--- src/rtl/clk_sel_ctrl.sv ---
// Break-before-make sequencer for the audio clock mux enables: drop all enables, hold a
// guard interval so the mux synchronisers retire the old clock, then enable the new one.
module clk_sel_ctrl #(
    parameter int unsigned P_NO_CLOCKS    = 4,
    parameter int unsigned P_SEL_W        = 2,
    parameter int unsigned P_GUARD_CYCLES = 8,
    parameter int unsigned P_DEFAULT_SEL  = 0
) (
    input  logic               clk_ir,
    input  logic               rst_il,
    input  logic               clk_sel_req_id,
    input  logic [P_SEL_W-1:0] clk_sel_id,
    output logic [P_NO_CLOCKS-1:0] clk_en_vec_od,
    output logic [P_SEL_W-1:0] clk_sel_cur_od,
    output logic               clk_sel_busy_od,
    output logic               clk_sel_ack_od,
    output logic               clk_sel_err_od
);

    localparam int unsigned CntW = $clog2(P_GUARD_CYCLES + 2);
    localparam logic [CntW-1:0] GuardLoad = CntW'(P_GUARD_CYCLES - 1);
    // Reset bring-up skips the OFF cycle and counts the release edge too, so it starts
    // two counts higher to land the first enable P_GUARD_CYCLES+1 cycles after release.
    localparam logic [CntW-1:0] ResetLoad = CntW'(P_GUARD_CYCLES + 1);
    localparam logic [P_SEL_W:0] NoClocks = P_NO_CLOCKS[P_SEL_W:0];
    localparam logic [P_SEL_W-1:0] DefaultSel = P_DEFAULT_SEL[P_SEL_W-1:0];

    typedef enum logic [1:0] {
        StIdle,
        StOff,
        StWait,
        StOn
    } state_e;

    state_e          state;
    logic [CntW-1:0] cnt;
    logic            req_init;

    function automatic logic [P_NO_CLOCKS-1:0] onehot(input logic [P_SEL_W-1:0] idx);
        logic [P_NO_CLOCKS-1:0] v;
        v = '0;
        for (int i = 0; i < P_NO_CLOCKS; i++) begin
            v[i] = (idx == i[P_SEL_W-1:0]);
        end
        return v;
    endfunction

    always_ff @(posedge clk_ir) begin
        if (!rst_il) begin
            state           <= StWait;
            cnt             <= ResetLoad;
            req_init        <= 1'b0;
            clk_en_vec_od   <= '0;
            clk_sel_cur_od  <= DefaultSel;
            clk_sel_busy_od <= 1'b1;
            clk_sel_ack_od  <= 1'b0;
            clk_sel_err_od  <= 1'b0;
        end else begin
            clk_sel_ack_od <= 1'b0;
            clk_sel_err_od <= 1'b0;
            unique case (state)
                StIdle: begin
                    if (clk_sel_req_id) begin
                        if ({1'b0, clk_sel_id} >= NoClocks) begin
                            clk_sel_err_od <= 1'b1;
                        end else if (clk_sel_id == clk_sel_cur_od) begin
                            clk_sel_ack_od <= 1'b1;
                        end else begin
                            state           <= StOff;
                            req_init        <= 1'b1;
                            clk_en_vec_od   <= '0;
                            clk_sel_cur_od  <= clk_sel_id;
                            clk_sel_busy_od <= 1'b1;
                        end
                    end
                end
                StOff: begin
                    state <= StWait;
                    cnt   <= GuardLoad;
                end
                StWait: begin
                    if (cnt == '0) begin
                        state          <= StOn;
                        clk_en_vec_od  <= onehot(clk_sel_cur_od);
                        clk_sel_ack_od <= req_init;
                    end else begin
                        cnt <= cnt - CntW'(1);
                    end
                end
                StOn: begin
                    state           <= StIdle;
                    clk_sel_busy_od <= 1'b0;
                end
                default: state <= StIdle;
            endcase
        end
    end

endmodule
--- config.mk ---
export PLATFORM = asap7
export DESIGN_NAME = clk_sel_ctrl
export DESIGN_NICKNAME = d
export VERILOG_FILES = /design/src/rtl/clk_sel_ctrl.sv
export SDC_FILE = /design/constraint.sdc
export NUM_CORES = 1
export LEC_CHECK = 0
export BUFFER_PORTS_ARGS = -buffer_cell BUFx3_ASAP7_75t_R
export CAP_MARGIN = 20
export CELL_PAD_IN_SITES_DETAIL_PLACEMENT = 0
export CELL_PAD_IN_SITES_GLOBAL_PLACEMENT = 1
export CORE_MARGIN = 1
export CORE_UTILIZATION = 46
export CORNER = TC
export CTS_CLUSTER_DIAMETER = 10
export DETAILED_ROUTE_END_ITERATION = 8
export PLACE_DENSITY = 0.88
export SLEW_MARGIN = 10
export SYNTH_ARGS = -nofsm -noshare
export SYNTH_HDL_FRONTEND = slang
export SYNTH_SLANG_ARGS = --single-unit
--- constraint.sdc ---
# times in ps, capacitances in fF
create_clock -name clk_ir -period 300 [get_ports clk_ir]
set_input_delay 15 -clock clk_ir [delete_from_list [all_inputs] [get_ports clk_ir]]
set_output_delay 15 -clock clk_ir [all_outputs]
set_load 0.5 [all_outputs]
; Word-level counts from Yosys, hierarchy flattened
; Index checks and enable logic that the tools add are counted.
; Widths: inputs -> output; s select.
[totals]
reg_bits = 15
[classes]
n_reduce_logical = 11
mux = 17
add_sub_neg = 1
n_eq_ne = 11
bitwise = 1
[ops]
columns = cell, n
row1 = $mux 4, 4
row2 = $pmux 4 s2, 2
row3 = $reduce_and 3->1, 3
row4 = $eq 2x2->1 const B, 4
row5 = $ne 2x2->1 const B, 4
row6 = $pmux 2 s4, 1
row7 = $mux 2, 3
row8 = $reduce_bool 2->1, 3
row9 = $mux 1, 5
row10 = $eq 2x1->1 const B, 2
row11 = $logic_not 2->1, 2
row12 = $logic_not 4->1, 1
row13 = $pmux 1 s2, 2
row14 = $reduce_and 4->1, 1
row15 = $sub 4x1->4 const B, 1
row16 = $eq 2x2->1, 1
row17 = $reduce_and 2->1, 1
row18 = $not 1->1, 1

; Logic depth before layout (Yosys ltp)
; Gate-level depths: netlist of run 1.
[depth]
depth_word = 4
ltp_mapped = 4
depth_no_buf = 4

; Worst setup path before layout of run 1
; No wires, ideal clock.
[synth_timing]
kind = register to register
from = register cnt[2]
to = register clk_en_vec_od[0]
period_less_slack_ps = 206.7
n_path_buf = 0
setup_slack_ps = 93.3
arrival_ps = 189.2
path_stages_with_launch = 5
cell_sequence = DFFHQNx1 -> AND3x4 -> AND4x2 -> OA211x2 -> AO21x2
[synth_via]
elab_chain_len = 3
[synth_rtl]
columns = element, line_no
row1 = "start, declared", 36  ; logic [CntW-1:0] cnt;
row2 = "start signal, assigned", 51  ; cnt <= ResetLoad;
row3 = "start signal, assigned", 79  ; cnt <= GuardLoad;
row4 = "start signal, assigned", 87  ; cnt <= cnt - CntW'(1);
row5 = $logic_not 4->1, 82  ; if (cnt == '0) begin
row6 = $ne 2x2->1 (no line), --
row7 = $reduce_and 4->1 (no line), --
row8 = "end signal, assigned", 84  ; clk_en_vec_od <= onehot(clk_sel_cur_od);
row9 = "end, declared", 13  ; output logic [P_NO_CLOCKS-1:0] clk_en_vec_od,
; No other way between the ends.
; A chain may end at the register's enable or synchronous reset.

; Worst setup path after layout of run 1
[layout_timing]
from = register state[0]
to = register clk_sel_cur_od[1]
[layout_via]
elab_chain_len = 2
[layout_rtl]
columns = element, line_no
row1 = "start, declared", 35  ; state_e state;
row2 = "start signal, assigned", 50  ; state <= StWait;
row3 = "start signal, assigned", 69  ; state <= StOff;
row4 = "start signal, assigned", 78  ; state <= StWait;
row5 = $logic_not 2->1, 61  ; unique case (state)
row6 = $reduce_and 3->1 (no line), --
row7 = "end signal, assigned", 54  ; clk_sel_cur_od <= DefaultSel;
row8 = "end signal, assigned", 72  ; clk_sel_cur_od <= clk_sel_id;
row9 = "end, declared", 14  ; output logic [P_SEL_W-1:0] clk_sel_cur_od,
; No other way between the ends.

==> flow_metrics.env, run 1 <==
export IMPL_synth_compound_area_share_pct=25.4
export IMPL_slew_headroom_pct=70.6
export IMPL_global_route_usage_total_pct=4.88
export IMPL_async_flop_share_pct=0
export IMPL_final_cell_mix="DFFHQNx1 (15), INVx1 (14), BUFx3 (12)"
export IMPL_synth_adder_area_share_pct=0
export IMPL_vias=782
export IMPL_multiInputGateArea_um2=5.96
export IMPL_grt_overflow_total=0
export IMPL_cts_max_path_buffers=2
export IMPL_ys_flop_type="DFFHQNx1"
export IMPL_antenna_left=0
export IMPL_port_buffers=12
export IMPL_drtIter0Drc=17
export IMPL_numCtsBuffers=3
export IMPL_cp_start_kind="flip-flop"
export IMPL_worst_slack_ps=78.1
export IMPL_vias_per_cell=5.67
export IMPL_ys_types=25
export IMPL_netlist_area_um2=11.4
export IMPL_finalCritPeriodShare_pct=74.0
export IMPL_cts_resized=0
export IMPL_cp_end_kind="flip-flop"
export IMPL_clock_fmax_mhz=4510
export IMPL_worstMarginPinSlew_ps=94.2
export IMPL_layout_commonest_cell="DFFHQNx1"
export IMPL_grt_max_degree=20
export IMPL_ys_seq_area_share_pct=38.4
export IMPL_cp_required_ps=332
export IMPL_crit_chain="AND2x2 -> NAND2x1 -> OR2x2 -> OA211x2"
export IMPL_path_clk_slew_ps=27
export IMPL_hold_slack_ps=10.8
export IMPL_die_x_um=6.98
export IMPL_setup_tns_ps=0
export IMPL_ctsHoldBuffers=1
export IMPL_place_hpwl_um=130
export IMPL_dieArea_um2=48.7
export IMPL_drc=0
export IMPL_cts_sinks=15
export IMPL_synthXorXnorAreaFrac_pct=2.82
export IMPL_hold_viol_final=0
export IMPL_syn_avg_cell_area_um2=0.128
export IMPL_peakVddDrop_mv=3.99
export IMPL_ios=14
export IMPL_nets=108
export IMPL_ys_ff_latch=15
export IMPL_grt_pass1_wl_um=303
export IMPL_fillers=135
export IMPL_regArea_um2=4.37
export IMPL_dpl_worst_slack_ps=77.0
export IMPL_p_leak_nw=13.0
export IMPL_ys_warn_count=1
export IMPL_status="complete, no violations"
export IMPL_synth_comb_area_leader="compound AO/OA/AOI/OAI gates"
export IMPL_netlist_instances=89
export IMPL_arrival_ps=254
export IMPL_path_class="reg2reg"
export IMPL_final_setup_viol_count=0
export IMPL_drive_above_1_share_pct=47.1
export IMPL_clock_latency_ps=43
export IMPL_wl_m2_um=73
export IMPL_slowest_delay_ps=91
export IMPL_htreeDepth=1
export IMPL_grt_setup_unrepaired="false"
export IMPL_cts_tree="built"
export IMPL_crit_path_top_delay_cell="DFFHQNx1"
export IMPL_m4_wirelength_um=11
export IMPL_power_density_mw_per_mm2=10800
export IMPL_synth_simple_area_share_pct=24.2
export IMPL_areaGrowthSynthToFinish_pct=18.8
export IMPL_initial_core_util_pct=47.7
export IMPL_hp_class="in2reg"
export IMPL_slew_viol_final=0
export IMPL_core_area_um2=23.9
export IMPL_synth_net_count=94
export IMPL_critPathBufInv=0
export IMPL_critPathMaxFanout=13
export IMPL_fin_skew_ps=2.98
export IMPL_wirelength_um=174
export IMPL_root_buffer="BUFx2"
export IMPL_fin_util_pct=56.7
export IMPL_period_needed_ps=222
export IMPL_wire_per_inst_um=1.26
export IMPL_total_power_mw=0.146
export IMPL_placement_rows=18
export IMPL_maxCapViolations=0
export IMPL_wl_m3_um=76
export IMPL_drt_pass1_iterations=2
export IMPL_die_y_um=6.98
export IMPL_place_gp_congestion=0.487
export IMPL_antenna_cells=0
export IMPL_grt_pass1_vias=755
export IMPL_critical_path_top_delay_family="simple AND/OR/NAND/NOR gates"
export IMPL_cts_setup_buffers=0
flip-flops by register name, indices dropped and copies added, names as in the netlist:
register and flops:
clk_sel_ack_od 1, clk_sel_busy_od 1, clk_en_vec_od 4, req_init 1, state 2, clk_sel_cur_od 2
cnt 4
synthesized netlist by cell type (2+ instances only):
| master | count | area (µm²) |
|---|---|---|
| DFFHQNx1 | 15 | 4.37 |
| INVx1 | 14 | 0.612 |
| OA211x2 | 9 | 1.05 |
| AND2x2 | 6 | 0.525 |
| AND3x1 | 5 | 0.437 |
| OAI21x1 | 5 | 0.583 |
| AND5x1 | 4 | 0.467 |
| AO21x2 | 4 | 0.408 |
| AO21x1 | 3 | 0.262 |
| BUFx2 | 3 | 0.219 |
| NOR2x1 | 3 | 0.262 |
| OR2x2 | 3 | 0.262 |
| OA21x2 | 2 | 0.204 |
| XOR2x2 | 2 | 0.321 |
per-layer routing:
layer	vias up	global-route usage, %	part of all wire [%]
M1	331	-	-
M2	411	10.8	42
M3	29	7.84	44
M4	11	1.62	6.3
M5	0	4.17	7.5
M6	0	0	0
M7	-	0	0
where the power goes:
part	total (mW)	switching, mW	internal (mW)
sequential	0.0769	0.00793	0.0690
combinational	0.0364	0.0163	0.0201
clock	0.0323	0.0187	0.0136
total	0.146	0.0429	0.103
area by class of cell:
class                           instances  share of cell area [%]
Tap cell                               36                    7.76
Clock buffer                            4                    2.16
Sequential cell                        15                    32.3
Inverter                               15                    5.06
Multi-Input combinational cell         54                    44.1
Tie cell                                1                   0.323
Timing Repair Buffer                   13                    8.30
logic make-up (layout without fill, tap and decap cells):
family / after synthesis / after routing
AND/OR/NAND/NOR: 26 / 26
AO/OA/AOI/OAI: 26 / 26
XOR/XNOR: 2 / 2
other: 1 / 1
flip-flops: 15 / 15
buffers and inverters: 19 / 32
metrics by stage:
stage	std cells	cell area (µm²)
final	138	13.5
after global routing	138	13.5
after CTS	138	13.5
after detailed placement	133	13.2
after global placement	133	13.2
after floorplan	89	11.4
final timing paths:
| kind | startpoint | to | slack, ps | cells past startpoint |
|---|---|---|---|---|
| setup / recovery | state[0] | clk_sel_cur_od[1] | 78 | 4 |
| hold / removal | rst_il | cnt[3] | 11 | 3 |
| setup reg to reg | state[0] | clk_sel_cur_od[1] | 78 | 4 |
| hold reg to reg | req_init | req_init | 69 | 2 |
worst reg2reg max path, delay by kind of cell (launching register included):
family,cells,stage delay (ps)
compound gates,1,25
flops,1,91
simple gates,3,95
(Power assumes the default switching activity.)
==> inputs of run 2 (changes only) <==
--- a/config.mk
+++ b/config.mk
@@ -5,16 +5,17 @@
 export SDC_FILE = /design/constraint.sdc
 export NUM_CORES = 1
 export LEC_CHECK = 0
+export ABC_AREA = 1
 export BUFFER_PORTS_ARGS = -buffer_cell BUFx3_ASAP7_75t_R
 export CAP_MARGIN = 20
 export CELL_PAD_IN_SITES_DETAIL_PLACEMENT = 0
 export CELL_PAD_IN_SITES_GLOBAL_PLACEMENT = 1
 export CORE_MARGIN = 1
-export CORE_UTILIZATION = 46
+export CORE_UTILIZATION = 39
 export CORNER = TC
 export CTS_CLUSTER_DIAMETER = 10
 export DETAILED_ROUTE_END_ITERATION = 8
-export PLACE_DENSITY = 0.88
+export PLACE_DENSITY = 0.8
 export SLEW_MARGIN = 10
 export SYNTH_ARGS = -nofsm -noshare
 export SYNTH_HDL_FRONTEND = slang
==> constraint.sdc (replaced) <==
# times in ps, capacitances in fF
create_clock -name clk_ir -period 200 [get_ports clk_ir]
set_input_delay 10 -clock clk_ir [delete_from_list [all_inputs] [get_ports clk_ir]]
set_output_delay 10 -clock clk_ir [all_outputs]
set_load 0.5 [all_outputs]
==> run 2 against run 1 <==
  * Area after synthesis rose by 9.3%
  * Critical path depth rose by 2
  * Cell area rose by 21%
  * Synthesized cell count rose by 10%
  * Register-to-register slack got worse by 72 ps
  * Routed wire length rose by 9.8%
  * Flip-flop and latch count did not move
  * Clock-buffer cell count did not move
  * Utilization fell by 2.6 points
  * Clock skew fell by 0.052 ps
  * Combinational power rose to 3.9 times the previous value
  * Critical path type unchanged
  * Largest cell class unchanged
  * Highest routed layer unchanged
==> flow_metrics.env, run 2 <==
export IMPL_core_area_um2=30.3
export IMPL_port_buffers=12
export IMPL_ys_types=20
export IMPL_fillers=165
export IMPL_synth_common_cells="DFFHQNx1 (15), NAND2x1 (13), INVx1 (12)"
export IMPL_path_class="reg2reg"
export IMPL_drc=0
export IMPL_hp_class="in2reg"
export IMPL_peakVddDrop_mv=9.72
export IMPL_grt_setup_unrepaired="false"
export IMPL_critical_path_top_delay_family="simple AND/OR/NAND/NOR gates"
export IMPL_synth_area_leaders="DFFHQNx1 (35%), AOI21x1 (9.4%), OAI21x1 (9.4%)"
export IMPL_yosys_cell_count_top_type="DFFHQNx1"
export IMPL_grt_busiest_layer="M2"
export IMPL_maxCapViolations=0
export IMPL_final_setup_viol_count=0
export IMPL_netlist_instances=98
export IMPL_wirelength_um=191
export IMPL_cts_sinks=15
export IMPL_layout_commonest_cell="BUFx3"
export IMPL_crit_chain="BUFx6f -> AND2x4 -> NAND2x2 -> OAI21x1 -> NAND3x1 -> AOI21x1"
export IMPL_ios=14
export IMPL_ys_flop_type="DFFHQNx1"
export IMPL_critPathMaxFanout=6
export IMPL_place_gp_congestion=0.476
export IMPL_status="complete, no violations"
export IMPL_slew_viol_final=0
export IMPL_root_buffer="BUFx2"
export IMPL_cp_start_kind="flip-flop"
export IMPL_placement_rows=20
export IMPL_cp_end_kind="flip-flop"
export IMPL_p_leak_nw=16.4
export IMPL_netlist_area_um2=12.5
export IMPL_crit_path_top_delay_cell="DFFHQNx1"
export IMPL_finalCritPeriodShare_pct=97.1
export IMPL_final_cell_mix="BUFx3 (22), DFFHQNx1 (15), NAND2x1 (13)"
export IMPL_wire_per_inst_um=1.13
export IMPL_global_route_usage_total_pct=4.35
export IMPL_placedCellCount=160
export IMPL_slew_headroom_pct=73.6
export IMPL_critPathBufInv=1
export IMPL_ys_seq_area_share_pct=35.1
export IMPL_yosys_area_top_type="DFFHQNx1"
export IMPL_slowest_delay_ps=56
export IMPL_grt_overflow_total=0
export IMPL_place_hpwl_um=161
export IMPL_vias=860
export IMPL_async_flop_share_pct=0
export IMPL_initial_core_util_pct=41.1
export IMPL_dieArea_um2=58.5
export IMPL_reg2reg_depth=6
export IMPL_syn_avg_cell_area_um2=0.127
export IMPL_hold_viol_final=0
export IMPL_grt_m2_usage_pct=9.20
export IMPL_path_clk_slew_ps=27
export IMPL_drtIter0Drc=17
export IMPL_m3_usage_pct=7.98
export IMPL_antenna_cells=0
export IMPL_fin_skew_ps=2.92
export IMPL_synth_top_area_share_pct=35.1
export IMPL_grt_max_degree=9
export IMPL_areaGrowthSynthToFinish_pct=31.7
export IMPL_grt_pass1_wl_um=328
export IMPL_period_needed_ps=194
export IMPL_synth_net_count=103
export IMPL_nets=135
export IMPL_arrival_ps=232
export IMPL_grt_pass1_vias=825
export IMPL_antenna_left=0
export IMPL_clock_latency_ps=43
export IMPL_worstMarginPinSlew_ps=84.6
export IMPL_htreeDepth=1
export IMPL_vias_per_cell=5.09
export IMPL_cts_max_path_buffers=2
export IMPL_power_density_mw_per_mm2=19700
export IMPL_ys_warn_count=1
export IMPL_setup_tns_ps=0
export IMPL_path_depth=6
export IMPL_holdPathStages=3
export IMPL_m4_usage_pct=1.98
export IMPL_drive_above_1_share_pct=37.2
export IMPL_numCtsBuffers=3
export IMPL_drt_pass1_iterations=2
export IMPL_layout_cells_non_filler=169
export IMPL_die_y_um=7.65
export IMPL_cts_tree="built"
export IMPL_ys_ff_latch=15
export IMPL_largest_registers="clk_en_vec_od x4, cnt x4"
export IMPL_die_x_um=7.65
export IMPL_cp_required_ps=238
export IMPL_clock_fmax_mhz=5150
## run 2: path summary, 6_finish.rpt
| check | startpoint | end | slack (ps) |
|---|---|---|---|
| max reg2reg | state[1] | clk_en_vec_od[2] | 6 |
| max | state[1] | clk_en_vec_od[2] | 6 |
| min | rst_il | state[0] | 5 |
| min reg2reg | clk_sel_busy_od | clk_sel_busy_od | 50 |
## run 2: logic make-up (layout without fill, tap and decap cells)
family	after synthesis	in the layout	synth area share (%)
buf+inv	16	47	6.44
xor+xnor	2	2	2.58
compound gates	25	25	22.7
other cells	1	1	0.351
simple gates	39	39	32.8
flops	15	15	35.1
## run 2: power by group
part	internal, mW	switching [mW]
Combinational	0.0654	0.0764
Sequential	0.119	0.0143
Clock	0.0204	0.0279
Total	0.204	0.119
## run 2: metal layers
metal  up-vias  wire (µm)
M1         378          -
M5           0          8
M4          13         12
M7           -          0
M3          25         90
M2         444         79
M6           0          0
## run 2: area by class of cell
type	instances	area, µm²	share of cell area [%]
Clock buffer	4	0.292	1.78
Inverter	14	0.656	4.00
Multi-Input combinational cell	66	7.29	44.4
Sequential cell	15	4.37	26.7
Tap cell	40	1.17	7.11
Tie cell	1	0.0437	0.267
Timing Repair Buffer	29	2.58	15.7
## run 2: worst min-delay path: stages
cell	delay [ps]
BUFx2	15
BUFx3	21
AND3x1	18
## run 2: through the flow
step	hold slack (ps)	area [µm²]	setup WS, ps	util (%)	total power, mW
floorplan	19.5	12.5	0.596	-	0.241
global route	4.28	16.4	0.328	54.1	0.334
CTS	4.21	16.3	4.23	53.9	0.324
global placement	33.2	15.7	5.72	51.7	0.275
detailed placement	33.6	15.7	3.98	51.7	0.276
finish	4.72	16.4	5.84	54.1	0.323
## run 2: repair_timing
action	in CTS	in global routing
hold buffers	5	0
endpoints found under the hold margin	8	0
resized for setup	0	1
setup endpoints to repair	0	4
setup buffers	0	0
==> inputs of run 3 (changes only) <==
--- a/config.mk
+++ b/config.mk
@@ -6,7 +6,7 @@
 export NUM_CORES = 1
 export LEC_CHECK = 0
 export ABC_AREA = 1
-export BUFFER_PORTS_ARGS = -buffer_cell BUFx3_ASAP7_75t_R
+export BUFFER_PORTS_ARGS = -buffer_cell BUFx2_ASAP7_75t_R
 export CAP_MARGIN = 20
 export CELL_PAD_IN_SITES_DETAIL_PLACEMENT = 0
 export CELL_PAD_IN_SITES_GLOBAL_PLACEMENT = 1
@@ -15,6 +15,7 @@
 export CORNER = TC
 export CTS_CLUSTER_DIAMETER = 10
 export DETAILED_ROUTE_END_ITERATION = 8
+export MAX_ROUTING_LAYER = M5
 export PLACE_DENSITY = 0.8
 export SLEW_MARGIN = 10
 export SYNTH_ARGS = -nofsm -noshare
==> run 3 against run 2 <==
  * Worst setup slack worse by 4.7 ps
  * Critical endpoint is now clk_en_vec_od[3]
  * Critical path type unchanged
  * First-iteration DRC count is 35% lower
  * Non-clock buffer count is 1 lower
  * Largest cell class unchanged
==> flow_metrics.env, run 3 (synthesized netlist as in run 2, its figures left out) <==
export IMPL_dpl_worst_slack_ps=-3.57
export IMPL_antenna_left=0
export IMPL_placement_rows=20
export IMPL_cts_sinks=15
export IMPL_total_power_mw=0.323
export IMPL_slew_viol_final=0
export IMPL_final_cell_mix="BUFx2 (20), NAND2x1 (13), DFFHQNx1 (13)"
export IMPL_power_density_mw_per_mm2=19900
export IMPL_port_buffers=12
export IMPL_place_gp_congestion=0.518
export IMPL_critPathMaxFanout=5
export IMPL_period_needed_ps=199
export IMPL_numCtsBuffers=3
export IMPL_status="complete, no violations"
export IMPL_core_area_um2=30.3
export IMPL_placedCellCount=159
export IMPL_place_hpwl_um=163
export IMPL_areaGrowthSynthToFinish_pct=30.2
export IMPL_wirelength_um=200
export IMPL_arrival_ps=241
export IMPL_placedInstanceArea_um2=15.4
export IMPL_p_leak_nw=15.8
export IMPL_final_setup_viol_count=0
export IMPL_die_x_um=7.65
export IMPL_clock_latency_ps=44
export IMPL_maxCapViolations=0
export IMPL_finalCritPeriodShare_pct=99.5
export IMPL_global_route_usage_total_pct=5.98
export IMPL_largest_registers="clk_en_vec_od x4, cnt x4"
export IMPL_cp_start_kind="flip-flop"
export IMPL_drtIter0Drc=11
export IMPL_slew_headroom_pct=73.5
export IMPL_layout_cells_non_filler=168
export IMPL_grt_pass1_wl_um=340
export IMPL_grt_overflow_total=0
export IMPL_peakVddDrop_mv=9.29
export IMPL_vias=880
export IMPL_dieArea_um2=58.5
export IMPL_wire_per_inst_um=1.19
export IMPL_grt_pass1_vias=838
export IMPL_path_clk_slew_ps=29
export IMPL_layout_commonest_cell="BUFx2"
export IMPL_worstMarginPinSlew_ps=84.8
export IMPL_grt_setup_unrepaired="true"
export IMPL_initial_core_util_pct=41.1
export IMPL_fillers=171
export IMPL_root_buffer="BUFx2"
export IMPL_drt_pass1_iterations=2
export IMPL_drive_above_1_share_pct=39.1
export IMPL_cp_end_kind="flip-flop"
export IMPL_htreeDepth=1
export IMPL_path_class="reg2reg"
export IMPL_hold_viol_final=0
export IMPL_grt_max_degree=10
export IMPL_worst_slack_ps=1.10
export IMPL_cts_tree="built"
export IMPL_die_y_um=7.65
export IMPL_antenna_cells=0
export IMPL_setup_tns_ps=0
export IMPL_ios=14
export IMPL_vias_per_cell=5.24
export IMPL_nets=134
export IMPL_drc=0
export IMPL_cp_required_ps=242
export IMPL_cts_max_path_buffers=2
export IMPL_design_area_um2=16.2
export IMPL_hp_class="in2reg"
export IMPL_fin_skew_ps=3.41
export IMPL_clock_fmax_mhz=5030
==> run 3: cell count changes in the layout (fill, tap and decap cells not counted) <==
| cell | before | now |
|---|---|---|
| BUFx3 | 22 | 10 |
| DFFHQNx2 | 0 | 2 |
| INVx3 | 1 | 2 |
| BUFx2 | 9 | 20 |
| DFFHQNx1 | 15 | 13 |
| INVx2 | 1 | 0 |
| AND3x1 | 6 | 5 |
| AND3x2 | 0 | 1 |
==> run 3: final timing paths <==
kind              startpoint  slack, ps  cells past startpoint               end
max                 state[0]          1                      5  clk_en_vec_od[3]
min                   rst_il          2                      3          state[1]
max reg2reg         state[0]          1                      5  clk_en_vec_od[3]
min reg2reg  clk_sel_busy_od         51                      1   clk_sel_busy_od
==> run 3: power by group <==
part / switching (mW) / internal, mW
Combinational: 0.0747 / 0.0637
Clock: 0.0293 / 0.0204
Sequential: 0.0158 / 0.119
Total: 0.120 / 0.203
==> run 3: cell type report <==
cell class / instances / area, µm² / share of cell area (%)
clock buffer: 4 / 0.292 / 1.80
inverter: 14 / 0.671 / 4.14
multi-input combinational: 66 / 7.30 / 45.1
sequential: 15 / 4.40 / 27.2
tap: 40 / 1.17 / 7.19
tie: 1 / 0.0437 / 0.270
timing repair buffer: 28 / 2.33 / 14.4
==> run 3: timing repair <==
action,in CTS,in global routing
endpoints found under the hold margin,7,0
hold buffers,4,0
endpoints found under the setup margin,6,6
resized for setup,2,3
pin swaps,1,2
setup buffers,1,0
==> run 3: per-stage QoR <==
step / util, % / hold slack, ps
floorplan: - / 19.5
global placement: 50.7 / 39.8
detailed placement: 50.7 / 40.1
CTS: 53.3 / 1.45
global route: 53.5 / 1.58
finish: 53.5 / 1.67
==> run 3: metal layers <==
metal / track usage, % / part of all wire [%] / routed length (µm)
M7: - / 0 / 0
M6: - / 0 / 0
M5: 2.89 / 5.0 / 10
M4: 1.77 / 8.5 / 17
M3: 8.04 / 47 / 93
M2: 10.1 / 39 / 78
==> run 3: worst max-delay path, stage by stage (launching register included) <==
cell and delay (ps):
DFFHQNx2 79, AND2x4 33, NAND2x2 16, OAI21x1 30
NAND3x1 26, AOI21x1 12
